### config.mk
export PLATFORM = asap7
export DESIGN_NAME = seq_restoring_divider_flat
export DESIGN_NICKNAME = d
export VERILOG_FILES = /design/src/rtl/seq_restoring_divider_pkg.sv /design/src/rtl/seq_restoring_divider_if.sv /design/src/rtl/seq_restoring_divider_ripple_sub.sv /design/src/rtl/seq_restoring_divider.sv /design/src/flat_wrapper.sv
export SDC_FILE = /design/constraint.sdc
export NUM_CORES = 1
export LEC_CHECK = 0
export BUFFER_PORTS_ARGS = -buffer_cell BUFx2_ASAP7_75t_R
export CAP_MARGIN = 40
export CORE_MARGIN = 1
export CORE_UTILIZATION = 45
export CORNER = BC
export CTS_BUF_LIST = BUFx8_ASAP7_75t_R
export CTS_CLUSTER_SIZE = 14
export DETAILED_ROUTE_END_ITERATION = 7
export GPL_TIMING_DRIVEN = 0
export PLACE_DENSITY = 0.65
export REMOVE_ABC_BUFFERS = 1
export SLEW_MARGIN = 10
export SYNTH_ARGS = -nofsm -noshare
export SYNTH_HDL_FRONTEND = slang
export SYNTH_SLANG_ARGS = --single-unit
### constraint.sdc
# times in ps, capacitances in fF
create_clock -name clk -period 910 [get_ports clk]
set_input_delay 45.5 -clock clk [delete_from_list [all_inputs] [get_ports clk]]
set_output_delay 45.5 -clock clk [all_outputs]
set_load 5 [all_outputs]
### src/rtl/seq_restoring_divider_pkg.sv
// Shared types and sizing helpers for the sequential restoring divider.
// Optional feature macro used across this slice: DIV_ZERO_FLAG_EN.
package div_pkg;

    typedef enum logic [1:0] {
        IDLE = 2'd0,
        CALC = 2'd1,
        DONE = 2'd2
    } state_t;

    localparam int DEFAULT_WIDTH = 8;
    localparam int CNT_W         = $clog2(DEFAULT_WIDTH);

    // Iteration counter width for an arbitrary operand width (never below one bit).
    function automatic int cnt_w(input int w);
        return (w < 2) ? 1 : $clog2(w);
    endfunction

endpackage

### src/rtl/seq_restoring_divider_if.sv
// Request/result handshake bundle for seq_restoring_divider.
// div_by_zero exists only when DIV_ZERO_FLAG_EN is defined.
interface seq_restoring_divider_if #(
    parameter int WIDTH = 8
);
    logic             in_valid;
    logic             in_ready;
    logic [WIDTH-1:0] dividend;
    logic [WIDTH-1:0] divisor;
    logic             out_valid;
    logic             out_ready;
    logic [WIDTH-1:0] quotient;
    logic [WIDTH-1:0] remainder;
`ifdef DIV_ZERO_FLAG_EN
    logic             div_by_zero;
`endif

    modport master (
        output in_valid, dividend, divisor, out_ready,
        input  in_ready, out_valid, quotient, remainder
`ifdef DIV_ZERO_FLAG_EN
        , input div_by_zero
`endif
    );

    modport slave (
        input  in_valid, dividend, divisor, out_ready,
        output in_ready, out_valid, quotient, remainder
`ifdef DIV_ZERO_FLAG_EN
        , output div_by_zero
`endif
    );

endinterface

### src/rtl/seq_restoring_divider_ripple_sub.sv
// Combinational ripple subtractor: a - b computed as a + ~b + 1 with
// propagate/generate cells; borrow is the inverted final carry.
module ripple_sub #(
    parameter int W = 9
) (
    input  logic [W-1:0] a,
    input  logic [W-1:0] b,
    output logic [W-1:0] diff,
    output logic         borrow
);

    logic [W-1:0] bn;
    logic [W-1:0] p;
    logic [W-1:0] g;
    logic [W:0]   c;

    assign c[0] = 1'b1;

    generate
        for (genvar gi = 0; gi < W; gi++) begin : g_cell
            assign bn[gi]   = ~b[gi];
            assign p[gi]    = a[gi] ^ bn[gi];
            assign g[gi]    = a[gi] & bn[gi];
            assign diff[gi] = p[gi] ^ c[gi];
            assign c[gi+1]  = g[gi] | (p[gi] & c[gi]);
        end
    endgenerate

    assign borrow = ~c[W];

endmodule

### src/rtl/seq_restoring_divider.sv
// Unsigned radix-2 restoring divider, one quotient bit per clock.
// Define DIV_ZERO_FLAG_EN to short-cut zero divisors and expose div_by_zero.
module seq_restoring_divider
    import div_pkg::*;
#(
    parameter int WIDTH = 8
) (
    input  logic                  clk,
    input  logic                  rst,
    seq_restoring_divider_if.slave bus
);

    localparam int CW = cnt_w(WIDTH);

    state_t           state_reg, state_next;
    logic [WIDTH-1:0] q_reg,     q_next;
    logic [WIDTH-1:0] rem_reg,   rem_next;
    logic [WIDTH-1:0] dvs_reg,   dvs_next;
    logic [CW-1:0]    cnt_reg,   cnt_next;
`ifdef DIV_ZERO_FLAG_EN
    logic             dbz_reg,   dbz_next;
`endif

    logic [WIDTH:0] partial;
    logic [WIDTH:0] trial;
    logic           borrow;
    logic           restore;

    assign partial = {rem_reg, q_reg[WIDTH-1]};

    ripple_sub #(.W(WIDTH + 1)) u_sub (
        .a      (partial),
        .b      ({1'b0, dvs_reg}),
        .diff   (trial),
        .borrow (borrow)
    );

    // A set MSB on a non-borrowing trial cannot happen while rem < divisor;
    // folding it in lets the stored remainder stay WIDTH bits.
    assign restore = borrow | trial[WIDTH];

    always_comb begin
        state_next = state_reg;
        q_next     = q_reg;
        rem_next   = rem_reg;
        dvs_next   = dvs_reg;
        cnt_next   = cnt_reg;
`ifdef DIV_ZERO_FLAG_EN
        dbz_next   = dbz_reg;
`endif
        case (state_reg)
            IDLE: begin
                if (bus.in_valid) begin
                    q_next     = bus.dividend;
                    dvs_next   = bus.divisor;
                    rem_next   = '0;
                    cnt_next   = CW'(WIDTH - 1);
                    state_next = CALC;
`ifdef DIV_ZERO_FLAG_EN
                    if (bus.divisor == '0) begin
                        q_next     = '1;
                        rem_next   = bus.dividend;
                        dbz_next   = 1'b1;
                        state_next = DONE;
                    end
`endif
                end
            end
            CALC: begin
                q_next   = {q_reg[WIDTH-2:0], ~restore};
                rem_next = restore ? partial[WIDTH-1:0] : trial[WIDTH-1:0];
                if (cnt_reg == '0) begin
                    state_next = DONE;
                end else begin
                    cnt_next = cnt_reg - 1'b1;
                end
            end
            DONE: begin
                if (bus.out_ready) begin
                    state_next = IDLE;
`ifdef DIV_ZERO_FLAG_EN
                    dbz_next   = 1'b0;
`endif
                end
            end
            default: state_next = IDLE;
        endcase
    end

    always_ff @(posedge clk or posedge rst) begin
        if (rst) begin
            state_reg <= IDLE;
            q_reg     <= '0;
            rem_reg   <= '0;
            dvs_reg   <= '0;
            cnt_reg   <= '0;
`ifdef DIV_ZERO_FLAG_EN
            dbz_reg   <= 1'b0;
`endif
        end else begin
            state_reg <= state_next;
            q_reg     <= q_next;
            rem_reg   <= rem_next;
            dvs_reg   <= dvs_next;
            cnt_reg   <= cnt_next;
`ifdef DIV_ZERO_FLAG_EN
            dbz_reg   <= dbz_next;
`endif
        end
    end

    assign bus.in_ready  = (state_reg == IDLE);
    assign bus.out_valid = (state_reg == DONE);
    assign bus.quotient  = q_reg;
    assign bus.remainder = rem_reg;
`ifdef DIV_ZERO_FLAG_EN
    assign bus.div_by_zero = dbz_reg;
`endif

endmodule

### src/flat_wrapper.sv
// flat-port wrapper written by rule: the top's interface ports become plain ports
module seq_restoring_divider_flat import div_pkg::*;
#(
    parameter int WIDTH = 8
)
  (clk, rst, bus_in_valid, bus_dividend, bus_divisor, bus_out_ready, bus_in_ready, bus_out_valid, bus_quotient, bus_remainder);
  seq_restoring_divider_if #(.WIDTH(WIDTH)) bus_i ();
  input  logic clk;
  input  logic rst;
  input wire logic [$bits(bus_i.in_valid)-1:0] bus_in_valid;
  input wire logic [$bits(bus_i.dividend)-1:0] bus_dividend;
  input wire logic [$bits(bus_i.divisor)-1:0] bus_divisor;
  input wire logic [$bits(bus_i.out_ready)-1:0] bus_out_ready;
  output wire logic [$bits(bus_i.in_ready)-1:0] bus_in_ready;
  output wire logic [$bits(bus_i.out_valid)-1:0] bus_out_valid;
  output wire logic [$bits(bus_i.quotient)-1:0] bus_quotient;
  output wire logic [$bits(bus_i.remainder)-1:0] bus_remainder;
  assign bus_i.in_valid = bus_in_valid;
  assign bus_i.dividend = bus_dividend;
  assign bus_i.divisor = bus_divisor;
  assign bus_i.out_ready = bus_out_ready;
  assign bus_in_ready = bus_i.in_ready;
  assign bus_out_valid = bus_i.out_valid;
  assign bus_quotient = bus_i.quotient;
  assign bus_remainder = bus_i.remainder;
  seq_restoring_divider #(.WIDTH(WIDTH)) u_core (.clk(clk), .rst(rst), .bus(bus_i));
endmodule
After elaboration in Yosys (flattened, before gate mapping)
Cells that the tools add are included.
Widths: inputs -> output; s select.
{"block": "totals", "regBits": 29, "in_bits": 20, "word_cells": 85}
{"block": "op_classes", "n_addsub": 1, "n_eq_ne": 6, "n_mux": 12, "n_reduce_logical": 7, "n_bitwise": 54}
{"cell": "$pmux 8 s2", "n": 2}
{"cell": "$mux 8", "n": 3}
{"cell": "$and 1x1->1", "n": 16}
{"cell": "$xor 1x1->1", "n": 16}
{"cell": "$not 1->1", "n": 12}
{"cell": "$or 1x1->1", "n": 10}
{"cell": "$mux 2", "n": 3}
{"cell": "$mux 3", "n": 2}
{"cell": "$ne 2x2->1 const B", "n": 3}
{"cell": "$pmux 2 s3", "n": 1}
{"cell": "$pmux 3 s2", "n": 1}
{"cell": "$reduce_and 3->1", "n": 2}
{"cell": "$reduce_and 2->1", "n": 2}
{"cell": "$logic_not 3->1", "n": 1}
{"cell": "$sub 3x1->3 const B", "n": 1}
{"cell": "$eq 2x1->1 const B", "n": 1}
{"cell": "$eq 2x2->1 const B", "n": 1}
{"cell": "$logic_not 2->1", "n": 1}
{"cell": "$ne 2x1->1 const B", "n": 1}
{"cell": "$reduce_bool 2->1", "n": 1}

Longest topological paths before layout
Gate-level depths: netlist of the first run.
{"block": "depth", "word_depth": 23, "depth_mapped": 19}

Cells and area by module
From an unflattened synthesis of the first run, not the netlist that was laid out.
{"block": "unflattened", "cells_unflattened": 189, "area_unflattened_um2": 24.888}
{"module": "seq_restoring_divider", "area_each_um2": 22.234, "seq_area_each_um2": 10.993, "cells_each": 163, "instances": 1}
{"module": "ripple_sub", "area_each_um2": 2.654, "seq_area_each_um2": 0.000, "cells_each": 26, "instances": 1}

Worst setup path after synthesis of the first run
OpenSTA, ideal clock, no wires.
{"block": "synth_timing", "path_kind": "register -> register", "startpoint": "register u_core.rem_reg[0] (netlist: u_core.bus.remainder[0])", "endpoint": "register u_core.rem_reg[2] (netlist: u_core.bus.remainder[2])", "stages_incl_launch_ff": 19, "t_arrival_ps": 364.6, "period_less_slack_ps": 379.4, "t_required_ps": 895.2, "setup_slack_ps": 530.6, "path_buffers": 1, "cell_sequence": "DFFASRHQNx1 INVx1 FAx1 INVx1 FAx1 INVx1 FAx1 INVx1 FAx1 INVx1 FAx1 INVx1 FAx1 FAx1 XOR2x2 OR3x1 BUFx3 OAI22x1 AO21x1"}
{"block": "synth_via", "elab_chain_cells": 21, "elab_cells_between_ends": 24}
{"element": "start, declared", "line": "seq_restoring_divider.sv:17", "text": "logic [WIDTH-1:0] rem_reg, rem_next;"}
{"element": "start signal, assigned", "line": "seq_restoring_divider.sv:103", "text": "rem_reg <= rem_next;"}
{"element": "$xor 1x1->1", "line": "seq_restoring_divider_ripple_sub.sv:22", "text": "assign p[gi] = a[gi] ^ bn[gi];"}
{"element": "$and 1x1->1", "line": "seq_restoring_divider_ripple_sub.sv:25", "text": "assign c[gi+1] = g[gi] | (p[gi] & c[gi]);"}
{"element": "$or 1x1->1 *", "line": "seq_restoring_divider_ripple_sub.sv:25"}
{"element": "$and 1x1->1", "line": "seq_restoring_divider_ripple_sub.sv:25"}
{"element": "$or 1x1->1", "line": "seq_restoring_divider_ripple_sub.sv:25"}
{"element": "$and 1x1->1", "line": "seq_restoring_divider_ripple_sub.sv:25"}
{"element": "$or 1x1->1", "line": "seq_restoring_divider_ripple_sub.sv:25"}
{"element": "$and 1x1->1", "line": "seq_restoring_divider_ripple_sub.sv:25"}
{"element": "[5 not listed]"}
{"element": "$and 1x1->1", "line": "seq_restoring_divider_ripple_sub.sv:25"}
{"element": "$or 1x1->1", "line": "seq_restoring_divider_ripple_sub.sv:25"}
{"element": "$and 1x1->1", "line": "seq_restoring_divider_ripple_sub.sv:25"}
{"element": "$or 1x1->1", "line": "seq_restoring_divider_ripple_sub.sv:25"}
{"element": "$not 1->1", "line": "seq_restoring_divider_ripple_sub.sv:29", "text": "assign borrow = ~c[W];"}
{"element": "$or 1x1->1", "line": "seq_restoring_divider.sv:40", "text": "assign restore = borrow | trial[WIDTH];"}
{"element": "$mux 8 *", "line": "seq_restoring_divider.sv:71", "text": "rem_next = restore ? partial[WIDTH-1:0] : trial[WIDTH-1:0];"}
{"element": "$pmux 8 s2 *", "line": "seq_restoring_divider.sv:51", "text": "case (state_reg)"}
Every way passes the cells marked *; elsewhere a longest branch is shown, timed or not.
A chain may end at the register's enable or synchronous reset.

Worst setup path in the final report of the first run
{"block": "layout_timing", "startpoint": "register u_core.dvs_reg[0]", "endpoint": "register u_core.q_reg[0] (netlist: u_core.bus.quotient[0])"}
{"block": "layout_via", "elab_chain_cells": 23, "elab_cells_between_ends": 25}
{"element": "start, declared", "line": "seq_restoring_divider.sv:18", "text": "logic [WIDTH-1:0] dvs_reg, dvs_next;"}
{"element": "start signal, assigned", "line": "seq_restoring_divider.sv:104", "text": "dvs_reg <= dvs_next;"}
{"element": "$not 1->1 *", "line": "seq_restoring_divider_ripple_sub.sv:21", "text": "assign bn[gi] = ~b[gi];"}
{"element": "$and 1x1->1 / $xor 1x1->1 (equally long branches)", "line": "seq_restoring_divider_ripple_sub.sv:23, seq_restoring_divider_ripple_sub.sv:22"}
{"element": "$or 1x1->1 *", "line": "seq_restoring_divider_ripple_sub.sv:25"}
{"element": "$and 1x1->1 *", "line": "seq_restoring_divider_ripple_sub.sv:25"}
{"element": "$or 1x1->1 *", "line": "seq_restoring_divider_ripple_sub.sv:25"}
{"element": "$and 1x1->1 *", "line": "seq_restoring_divider_ripple_sub.sv:25"}
{"element": "$or 1x1->1 *", "line": "seq_restoring_divider_ripple_sub.sv:25"}
{"element": "$and 1x1->1 *", "line": "seq_restoring_divider_ripple_sub.sv:25"}
{"element": "[7 not listed]"}
{"element": "$and 1x1->1 *", "line": "seq_restoring_divider_ripple_sub.sv:25"}
{"element": "$or 1x1->1 *", "line": "seq_restoring_divider_ripple_sub.sv:25"}
{"element": "$and 1x1->1", "line": "seq_restoring_divider_ripple_sub.sv:25"}
{"element": "$or 1x1->1", "line": "seq_restoring_divider_ripple_sub.sv:25"}
{"element": "$not 1->1", "line": "seq_restoring_divider_ripple_sub.sv:29"}
{"element": "$or 1x1->1 *", "line": "seq_restoring_divider.sv:40"}
{"element": "$not 1->1 *", "line": "seq_restoring_divider.sv:70", "text": "q_next = {q_reg[WIDTH-2:0], ~restore};"}
{"element": "$pmux 8 s2 *", "line": "seq_restoring_divider.sv:51"}
{"element": "end signal, assigned", "line": "seq_restoring_divider.sv:102", "text": "q_reg <= q_next;"}
{"element": "end, declared", "line": "seq_restoring_divider.sv:16", "text": "logic [WIDTH-1:0] q_reg, q_next;"}
Marks and branches as above.

==> results of run 1 <==
==> cell type report <==
type / instances / area share
flip-flops and latches: 29 / 0.373
tie cells: 29 / 0.0430
repair buffers: 38 / 0.100
clock inverters: 3 / 0.00544
well taps: 52 / 0.0514
multi-input cells: 88 / 0.341
clock buffers: 5 / 0.0297
inverters: 37 / 0.0564
==> worst min-delay path by stage <==
stage / start / end / slack (ps) / depth (start not counted)
2_1_floorplan: u_core.bus.quotient[1] / u_core.bus.quotient[1] / 40 / 1
6_report: bus_divisor[2] / u_core.dvs_reg[2] / 24 / 2
4_1_cts: bus_divisor[2] / u_core.dvs_reg[2] / 24 / 2
3_5_place_dp: u_core.bus.quotient[1] / u_core.bus.quotient[1] / 42 / 1
5_1_grt: bus_divisor[3] / u_core.dvs_reg[3] / 24 / 2
3_3_place_gp: u_core.bus.quotient[4] / u_core.bus.quotient[4] / 42 / 1
==> cell usage in the layout, fill, tap and decap left out, types with 4 or more instances in the layout <==
cell / count
INVx1_ASAP7_75t_R: 37
BUFx2_ASAP7_75t_R: 37
DFFASRHQNx1_ASAP7_75t_R: 29
TIEHIx1_ASAP7_75t_R: 29
AO21x1_ASAP7_75t_R: 11
OR3x1_ASAP7_75t_R: 11
OA21x2_ASAP7_75t_R: 10
NAND2x1_ASAP7_75t_R: 9
OA211x2_ASAP7_75t_R: 9
AOI21x1_ASAP7_75t_R: 9
OAI22x1_ASAP7_75t_R: 8
FAx1_ASAP7_75t_R: 7
BUFx8_ASAP7_75t_R: 5
AND2x2_ASAP7_75t_R: 4
==> routing by layer <==
metal  vias to the layer above  track usage
M1                         612            -
M2                         938        0.127
M3                         113        0.142
M4                          32       0.0238
M5                           0       0.0293
M6                           0            0
M7                           -            0
==> per-stage QoR <==
step / utilization / cells
3_3_place_gp: 0.559 / 272
6_report: 0.585 / 281
3_5_place_dp: 0.564 / 273
4_1_cts: 0.585 / 281
2_1_floorplan: - / 183
5_1_grt: 0.585 / 281
==> where the power goes <==
group | internal (µW) | leakage (µW) | switching (µW) | total [µW]
sequential | 81.4 | 0.00339 | 26.9 | 108
clock | 25.7 | 0.000843 | 17.7 | 43.5
combinational | 87.1 | 0.00940 | 108 | 196
total | 194 | 0.0136 | 153 | 347
==> cells by family (layout without fill, tap and decap cells) <==
| kind of cell | count (synthesis) | after routing | share of synthesized area |
|---|---|---|---|
| AOI/OAI and AO/OA | 51 | 51 | 0.244 |
| xor gates and xnor gates | 2 | 2 | 0.0143 |
| adders and majority gates | 7 | 7 | 0.0611 |
| buffers and inverters | 44 | 83 | 0.0991 |
| DFF | 29 | 29 | 0.470 |
| other | 1 | 29 | 0.00187 |
| and+or+nand+nor | 28 | 28 | 0.110 |
==> worst reg2reg max path: stages, from the launching register on <==
cell and delay, ps:
DFFASRHQNx1_ASAP7_75t_R 43, INVx1_ASAP7_75t_R 15, NAND2x1_ASAP7_75t_R 12, FAx1_ASAP7_75t_R 20
INVx1_ASAP7_75t_R 15, FAx1_ASAP7_75t_R 19, INVx1_ASAP7_75t_R 15, FAx1_ASAP7_75t_R 19
INVx1_ASAP7_75t_R 12, FAx1_ASAP7_75t_R 17, INVx1_ASAP7_75t_R 13, FAx1_ASAP7_75t_R 17
INVx1_ASAP7_75t_R 12, FAx1_ASAP7_75t_R 23, FAx1_ASAP7_75t_R 30, XNOR2x1_ASAP7_75t_R 23
OR3x1_ASAP7_75t_R 48, OA211x2_ASAP7_75t_R 46
==> run metrics, run 1 <==
worst vdd ir=0.00272 V; H-tree depth reported by CTS=2; Setup crit end=u_core.bus.quotient[0]; count of pins on the block boundary=38; Final Hold Viols=0; share of layout cells above drive strength 1=0.314; worst hold path class=input port to register; number of distinct standard cells referenced by the synthesized netlist=23; effective utilization at floorplan=0.464; Die Y-Extent=9.21 µm; Pins Over Slew Limit=0; startpoint of the worst setup timing path=u_core.dvs_reg[0]; total track usage=0.0662; # hold bufs at CTS=0; chain of cells forming the critical path=INVx1, NAND2x1, FAx1, INVx1, FAx1, INVx1, FAx1, INVx1, FAx1, INVx1, FAx1, INVx1, FAx1, FAx1, XNOR2x1, OR3x1, OA211x2; Gates resized, CTS repair=0; leftover overflow at the end of global routing=0; actual slew at the worst max-slew pin=106 ps; portion of synthesized cell area occupied by the leading cell type=0.470; final-report setup violation count=0; commonest cells in the synthesized netlist=36 x INVx1_ASAP7_75t_R, 29 x DFFASRHQNx1_ASAP7_75t_R, 11 x AO21x1_ASAP7_75t_R, 11 x OR3x1_ASAP7_75t_R, 10 x OA21x2_ASAP7_75t_R; wire length on M4=33 µm; number of inserted diodes=0; leading cell types by total area after synthesis=DFFASRHQNx1_ASAP7_75t_R 47%, INVx1_ASAP7_75t_R 6.7%, FAx1_ASAP7_75t_R 6.1%; Clock Latency Late Sink=35 ps; unrepaired setup endpoints after global routing=false; Total Neg Setup Slack=0 ps; number of search-and-repair iterations in the first detailed-routing pass=2; CP Buf/Inv Count=6; CP Depth=17; static leakage=around 0.014 µW; fillcell total=about 300; post-DR wirelength/cell=~1.6 µm; Worst setup SP type=register; number of DRC violations after detailed-routing iteration 0=37; post-route total power=347 µW; maximum single-stage delay on the critical path=47 ps; pre-CTS setup slack=504 ps; instance area at placement=28.4 µm²; DRC violation count after routing=0; Reg-to-Reg End=u_core.bus.quotient[0]; number of global-route vias before repair=approximately 1,700; Total Wirelength=446 µm; peak fanout along the critical path=8; TritonCTS Buffers=5; flip-flop and latch count after synthesis=29; area of the multi-input gates=10.0 µm²; worst hold margin=about 24 ps; Syn. warnings=1; clock-pin slew reported for the worst setup and hold paths after clock tree synthesis=~11 ps; gate count of the mapped netlist=162; type of element capturing the critical path=register; largest buffer count on any clock path=2; number of vias in the routed layout=approximately 1,700; Antenna Nets Post-Route=0; number of placement rows=26; overall die area=84.8 µm²; share of the clock period used by the worst path=0.444; number of nets in the layout=255; clock tree from TritonCTS=done; number of input and output port buffers inserted=37; achievable clock frequency=2.47 GHz; leading cell type by number of instances after synthesis=INVx1_ASAP7_75t_R; core area=50.4 µm²; Sequential cell area=11.0 µm²; family of cells with the greatest summed delay on the critical path=adder cells; Synth area leader=DFFASRHQNx1_ASAP7_75t_R; relative area change from synthesis to final layout=26.0%; syn_area_per_cell=0.144 µm²; sequential fraction of the synthesis area=0.470; global-route wire length before repair=723 µm; average via count per standard cell=6.03; uppermost layer routed=M5; total non-filler cell area in the finished layout=29.5 µm²; weighted congestion at the end of routability-driven global placement=0.527; sinks on the clock net=29; Die Width=a little over 9 µm; Post-CTS Setup Repair Bufs=0; M3 Routed Length=233 µm; post-route M2 wirelength=150 µm; Worst R2R Path Depth=17; sum of net half-perimeters after detailed placement=342 µm; cell mode on critical path=FAx1_ASAP7_75t_R; post-synthesis cell area=around 23 µm²; status=finished, final reports clean; root cell of the clock tree=BUFx8_ASAP7_75t_R; standard cell with the maximum stage delay on the critical path=OR3x1_ASAP7_75t_R; final setup skew=1.70 ps; worst reg2reg setup slack=just over 500 ps; most instantiated flip-flop cell in the synthesis netlist=DFFASRHQNx1_ASAP7_75t_R; type of the worst setup path=register to register; worst path setup slack after routing=506 ps; proportion of register bits with asynchronous set or reset after synthesis=1.00; total of max-cap violations=0; pin count of the biggest net entering global routing=20; worst slew margin relative to its limit=0.669; final critical delay including setup and external delays=404 ps; launching point of the worst reg2reg path=u_core.dvs_reg[0]; crit path DAT=434 ps; required time of the critical path=~940 ps; Power Density=11,800 nW/µm²
(Power assumes the default switching activity.)
==> run 2, diff against run 1 <==
--- a/config.mk
+++ b/config.mk
@@ -14,7 +14,7 @@
 export CTS_CLUSTER_SIZE = 14
 export DETAILED_ROUTE_END_ITERATION = 7
 export GPL_TIMING_DRIVEN = 0
-export PLACE_DENSITY = 0.65
+export PLACE_DENSITY = 0.67
 export REMOVE_ABC_BUFFERS = 1
 export SLEW_MARGIN = 10
 export SYNTH_ARGS = -nofsm -noshare
==> constraint.sdc (replaced) <==
# times in ps, capacitances in fF
create_clock -name clk -period 350 [get_ports clk]
set_input_delay 17.5 -clock clk [delete_from_list [all_inputs] [get_ports clk]]
set_output_delay 17.5 -clock clk [all_outputs]
set_load 5 [all_outputs]
==> run 2 against run 1 <==
Compared with the run above:
- the run now ends with negative setup slack unresolved
- die area stayed put
- design area is 3.3% higher
- power grew to 2.7 times the previous value
- sequential share of layout area is 1.2 points lower
- register-to-register slack worse by 530 ps
- non-clock buffer count is 12 higher
- core utilization is 1.9 points higher
- critical endpoint is now u_core.bus.remainder[1]
- highest routed layer unchanged
==> run metrics, run 2 (synthesized netlist as in run 1, its figures left out) <==
number of input and output port buffers inserted=37 (unchanged); Total Wirelength=418 µm (-6.3%); Pins Over Slew Limit=0 (unchanged); DRC violation count after routing=0 (unchanged); final-report setup violation count=8 (+8); root cell of the clock tree=BUFx8_ASAP7_75t_R; Final Hold Viols=0 (unchanged); instance area at placement=28.3 µm² (-0.41%); commonest cells after routing, fill and taps aside=46 x BUFx2_ASAP7_75t_R, 35 x INVx1_ASAP7_75t_R, 29 x DFFASRHQNx1_ASAP7_75t_R, 29 x TIEHIx1_ASAP7_75t_R, 11 x AO21x1_ASAP7_75t_R; post-route M2 wirelength=165 µm (+10%); peak fanout along the critical path=7 (-1); count of pins on the block boundary=38 (unchanged); required time of the critical path=371 ps (-569 ps); worst hold path class=input port to async pin; overall die area=84.8 µm² (unchanged); sum of net half-perimeters after detailed placement=317 µm (-7.5%); static leakage=0.0144 µW (+5.5%); number of cells in the design after placement=273 (unchanged); global-route wire length before repair=713 µm (-1.4%); TritonCTS Buffers=5 (unchanged); sinks on the clock net=29 (unchanged); total track usage=0.0657 (-0.000443); number of inserted diodes=0 (unchanged); worst vdd ir=0.00630 V (+130%); number of search-and-repair iterations in the first detailed-routing pass=3 (+1); clock-pin slew reported for the worst setup and hold paths after clock tree synthesis=10 ps (about the same); leftover overflow at the end of global routing=0 (unchanged); actual slew at the worst max-slew pin=108 ps (+1.80 ps); average via count per standard cell=5.70 (-5.5%); crit path DAT=397 ps (-37 ps); final critical delay including setup and external delays=376 ps (-28.5 ps); post-DR wirelength/cell=1.43 µm (-9.8%); Antenna Nets Post-Route=0 (unchanged); Power Density=30,300 nW/µm² (+160%); type of the worst setup path=register to register; number of DRC violations after detailed-routing iteration 0=45 (+22%); pre-CTS setup slack=-51.2 ps (-555 ps); Worst setup SP type=register; worst slew margin relative to its limit=0.664 (-0.00563); number of nets in the layout=267 (+4.7%); share of layout cells above drive strength 1=0.367 (+0.0523); pin count of the biggest net entering global routing=19 (-5.0%); largest buffer count on any clock path=2 (unchanged); total of max-cap violations=0 (unchanged); clock tree from TritonCTS=done; relative area change from synthesis to final layout=30.2%; Die Y-Extent=9.21 µm (unchanged); share of the clock period used by the worst path=1.07 (+0.630); commonest non-fill, non-tap cell in the layout=BUFx2_ASAP7_75t_R; status=finished with violations; H-tree depth reported by CTS=2 (unchanged); type of element capturing the critical path=register; achievable clock frequency=2.66 GHz (+7.6%); Die Width=9.21 µm (unchanged); wire length on M4=29 µm (-12%); effective utilization at floorplan=0.464 (unchanged); number of placement rows=26 (unchanged); final setup skew=1.67 ps (-0.0360 ps); core area=50.4 µm² (unchanged); worst path setup slack after routing=-25.8 ps (-532 ps); Clock Latency Late Sink=36 ps (about the same); number of global-route vias before repair=1,571 (-5.0%); weighted congestion at the end of routability-driven global placement=0.522 (-0.91%); non-filler instance count after layout=292 (+3.9%); number of vias in the routed layout=1,664 (-1.8%); Total Neg Setup Slack=-197 ps (-197 ps); violated checks=negative setup slack; unrepaired setup endpoints after global routing=true; total non-filler cell area in the finished layout=30.5 µm² (+3.3%); M3 Routed Length=195 µm (-16%)
run 2: path summary, 6_finish.rpt:
| check | startpoint | endpoint | slack (ps) | cells past startpoint |
|---|---|---|---|---|
| setup / recovery | u_core.dvs_reg[0] | u_core.bus.remainder[1] | -26 | 18 |
| hold / removal | rst | u_core.bus.remainder[2] | 6 | 2 |
| setup reg to reg | u_core.dvs_reg[0] | u_core.bus.remainder[1] | -26 | 18 |
| hold reg to reg | u_core.bus.quotient[3] | u_core.bus.quotient[3] | 43 | 1 |
| max in group asynchronous | rst | u_core.bus.quotient[6] | 289 | 3 |
| min in group clk | bus_divisor[6] | u_core.dvs_reg[6] | 8 | 3 |
run 2: what timing repair did:
action / 4_1_cts / 5_1_grt
cloned: 0 / 0
hold buffers: 9 / 0
gates resized for setup: 5 / 0
setup buffers: 2 / 1
pin swaps: 17 / 2
setup endpoints to repair: 9 / 9
endpoints found under the hold margin: 9 / 0
run 2: worst max-delay path, stage by stage, from the launching register on:
cell and delay, ps:
DFFASRHQNx1_ASAP7_75t_R 45, INVx2_ASAP7_75t_R 12, NAND2x2_ASAP7_75t_R 8, FAx1_ASAP7_75t_R 17
INVx1_ASAP7_75t_R 14, FAx1_ASAP7_75t_R 17, INVx1_ASAP7_75t_R 14, FAx1_ASAP7_75t_R 17
INVx1_ASAP7_75t_R 13, FAx1_ASAP7_75t_R 17, INVx1_ASAP7_75t_R 12, FAx1_ASAP7_75t_R 17
INVx1_ASAP7_75t_R 13, FAx1_ASAP7_75t_R 25, FAx1_ASAP7_75t_R 28, XOR2x2_ASAP7_75t_R 26
OR3x2_ASAP7_75t_R 36, OAI22x1_ASAP7_75t_R 14, AO21x1_ASAP7_75t_R 14
run 2: through the flow:
| stage | total power (µW) | util | hold WS [ps] |
|---|---|---|---|
| global placement | 789 | 0.559 | 33.9 |
| global route | 958 | 0.604 | 7.17 |
| finish | 924 | 0.604 | 6.20 |
| CTS | 925 | 0.602 | 8.08 |
| detailed placement | 791 | 0.562 | 33.9 |
| floorplan | 710 | - | 22.4 |
run 2: area by class of cell:
type                    instances  area, µm²
clock buffers                   6       1.05
clock inverters                 1     0.0437
fillers                       292       20.0
inverters                      37       1.69
multi-input cells              88       10.1
flip-flops and latches         29       11.0
well taps                      52       1.52
tie cells                      29       1.27
repair buffers                 50       3.76
run 2: power breakdown:
part           switching (µW)  internal, µW
sequential               70.6           212
clock                    43.7          77.8
combinational             282           238
run 2: per-layer routing:
| metal | up-vias | global-route usage | share of wire |
|---|---|---|---|
| M1 | 635 | - | - |
| M2 | 912 | 0.150 | 0.39 |
| M3 | 86 | 0.115 | 0.47 |
| M4 | 31 | 0.0281 | 0.069 |
| M5 | 0 | 0.0333 | 0.067 |
| M6 | 0 | 0 | 0 |
| M7 | - | 0 | 0 |
==> run 3, diff against run 2 <==
--- a/config.mk
+++ b/config.mk
@@ -15,7 +15,6 @@
 export DETAILED_ROUTE_END_ITERATION = 7
 export GPL_TIMING_DRIVEN = 0
 export PLACE_DENSITY = 0.67
-export REMOVE_ABC_BUFFERS = 1
 export SLEW_MARGIN = 10
 export SYNTH_ARGS = -nofsm -noshare
 export SYNTH_HDL_FRONTEND = slang
==> run 3 against run 2 <==
Compared with the run above:
- the run still ends with negative setup slack unresolved
- routed wire length increased by 1.7%
- via count is 0.66% higher
- sequential power is 3% lower
- non-clock buffer count increased by 8
- cell count up 3.1%
- clock skew shrank 0.28 ps
- global-route usage is 0.056 points higher
- count of clock-buffer cells in the layout is 1 higher
- combinational power grew 7.9%
- first-iteration DRC count rose by 16%
- critical path depth increased by 1
- largest power group unchanged
==> run metrics, run 3 (synthesized netlist as in run 1, its figures left out) <==
count of pins on the block boundary=38 (unchanged); TritonCTS Buffers=5 (unchanged); Antenna Nets Post-Route=0 (unchanged); crit path DAT=389 ps (-8 ps); number of global-route vias before repair=1,621 (+3.2%); sequential cell fraction of total power=0.282 (-0.024); average via count per standard cell=5.56 (-2.3%); share of layout cells above drive strength 1=0.386 (+0.0189); DRC violation count after routing=0 (unchanged); Setup crit end=u_core.bus.remainder[1]; post-DR wirelength/cell=1.41 µm (-1.4%); leftover overflow at the end of global routing=0 (unchanged); peak fanout along the critical path=7 (unchanged); Internal=566 µW (+7.4%); number of nets in the layout=275 (+3.0%); non-filler instance count after layout=301 (+3.1%); actual slew at the worst max-slew pin=93.8 ps (-13.8 ps); Total Wirelength=425 µm (+1.7%); final critical delay including setup and external delays=368 ps (-7.82 ps); worst slew margin relative to its limit=0.707 (+0.0432); number of inserted diodes=0 (unchanged); startpoint of the worst setup timing path=u_core.dvs_reg[0]; worst hold path class=input port to async pin; post-route total power=972 µW (+5.2%); final setup skew=1.39 ps (-0.281 ps); number of search-and-repair iterations in the first detailed-routing pass=4 (+1); sum of net half-perimeters after detailed placement=328 µm (+3.6%); total of max-cap violations=0 (unchanged); Final Hold Viols=0 (unchanged); clock-pin slew reported for the worst setup and hold paths after clock tree synthesis=10 ps (about the same); type of element capturing the critical path=register; sinks on the clock net=29 (unchanged); required time of the critical path=371 ps (about the same); share of the clock period used by the worst path=1.05 (-0.0223); Worst R2R Path Depth=19 (+1); overall die area=84.8 µm² (unchanged); launching point of the worst reg2reg path=u_core.dvs_reg[0]; final-report setup violation count=8 (unchanged); number of input and output port buffers inserted=37 (unchanged); share of total power in the clock network=0.141 (+0.009); clock tree from TritonCTS=done; H-tree depth reported by CTS=2 (unchanged); total track usage=0.0663 (+0.000561); violated checks=negative setup slack; switching part of the total=0.417 (-0.0118); number of DRC violations after detailed-routing iteration 0=52 (+16%); effective utilization at floorplan=0.464 (unchanged); largest buffer count on any clock path=2 (unchanged); Pins Over Slew Limit=0 (unchanged); pin count of the biggest net entering global routing=16 (-3); static leakage=0.0156 µW (+8.1%); unrepaired setup endpoints after global routing=true; weighted congestion at the end of routability-driven global placement=0.522 (about the same); Die Width=9.21 µm (unchanged); commonest non-fill, non-tap cell in the layout=BUFx2_ASAP7_75t_R; Clock Latency Late Sink=35 ps (about the same); achievable clock frequency=2.72 GHz (+2.1%); number of vias in the routed layout=1,675 (+0.66%); status=finished with violations; Worst setup SP type=register; worst vdd ir=0.00569 V (-9.8%); fillcell total=295 (+1.0%); worst path setup slack after routing=-18.0 ps (+7.82 ps); root cell of the clock tree=BUFx8_ASAP7_75t_R; number of placement rows=26 (unchanged); Switch Pwr=405 µW (+2.3%); relative area change from synthesis to final layout=34.8%; Combinational Power Share=0.577 (+0.014); global-route wire length before repair=729 µm (+2.2%); Reg-to-Reg End=u_core.bus.remainder[1]; type of the worst setup path=register to register; worst reg2reg setup slack=-18 ps (+8 ps); Die Y-Extent=9.21 µm (unchanged); commonest cells after routing, fill and taps aside=47 x BUFx2_ASAP7_75t_R, 34 x INVx1_ASAP7_75t_R, 29 x DFFASRHQNx1_ASAP7_75t_R, 29 x TIEHIx1_ASAP7_75t_R; number of cells in the design after placement=280 (+2.6%); core area=50.4 µm² (unchanged); Power Density=30,800 nW/µm² (+1.6%)
[run 3: how the worst min path moves through the flow]
| stage | end | slack, ps | depth (start not counted) |
|---|---|---|---|
| CTS | u_core.bus.quotient[5] | 3 | 2 |
| global placement | u_core.dvs_reg[6] | 34 | 2 |
| global route | u_core.bus.quotient[5] | 3 | 2 |
| detailed placement | u_core.dvs_reg[6] | 34 | 2 |
| floorplan | u_core.dvs_reg[0] | 22 | 1 |
| finish | u_core.bus.quotient[5] | 1 | 2 |
[run 3: power by group through the flow]
stage               registers [µW]  clock network, µW  logic (µW)
floorplan                      270                  0         470
global placement               277                  0         540
detailed placement             278                  0         543
CTS                            275                138         560
global route                   279                142         586
finish                         274                137         561
[run 3: layer usage]
metal  vias to the layer above  part of all wire  global-route usage  routed length (µm)
M7                           -                 0                   0                   0
M6                           0                 0                   0                   0
M5                           0             0.054              0.0268                  23
M4                          27             0.082              0.0300                  35
M3                          87              0.47               0.120                 200
M2                         908              0.39               0.151                 165
M1                         653                 -                   -                   -
[run 3: what timing repair did]
item	CTS	global route
hold endpoints to repair	9	0
endpoints found under the setup margin	8	9
hold buffers	9	0
pin swaps	2	2
gates resized for setup	2	0
setup buffers	3	1
[run 3: worst max-delay path: stages (launching register included)]
cell                     delay (ps)
DFFASRHQNx1_ASAP7_75t_R          45
INVx2_ASAP7_75t_R                12
NAND2x2_ASAP7_75t_R               8
FAx1_ASAP7_75t_R                 16
INVx1_ASAP7_75t_R                13
FAx1_ASAP7_75t_R                 17
INVx1_ASAP7_75t_R                13
FAx1_ASAP7_75t_R                 17
INVx1_ASAP7_75t_R                12
FAx1_ASAP7_75t_R                 16
INVx1_ASAP7_75t_R                12
FAx1_ASAP7_75t_R                 16
INVx1_ASAP7_75t_R                12
FAx1_ASAP7_75t_R                 24
FAx1_ASAP7_75t_R                 27
XOR2x2_ASAP7_75t_R               27
OR3x1_ASAP7_75t_R                22
BUFx6f_ASAP7_75t_R               16
OAI22x1_ASAP7_75t_R              11
AO21x1_ASAP7_75t_R               15
[run 3: layout make-up]
| type | count | area [µm²] | area share |
|---|---|---|---|
| timing repair buffer | 51 | 3.91 | 0.124 |
| buffer | 7 | 0.773 | 0.0245 |
| clock buffer | 7 | 1.22 | 0.0388 |
| tap | 52 | 1.52 | 0.0481 |
| inverter | 37 | 1.69 | 0.0536 |
| tie | 29 | 1.27 | 0.0402 |
| multi-input combinational | 88 | 10.1 | 0.320 |
| clock inverter | 1 | 0.0583 | 0.00185 |
| sequential | 29 | 11.0 | 0.349 |
[run 3: through the flow]
step | utilization | area, µm² | TNS [ps] | worst slack (ps) | hold slack (ps)
final | 0.626 | 31.5 | -124 | -18.0 | 1.04
after floorplan | - | 24.8 | -67.9 | -9.45 | 22.4
after global routing | 0.626 | 31.5 | -268 | -34.6 | 2.90
after CTS | 0.624 | 31.4 | -127 | -17.6 | 3.25
after global placement | 0.575 | 29.0 | -152 | -20.8 | 33.8
after detailed placement | 0.579 | 29.2 | -153 | -20.5 | 33.9
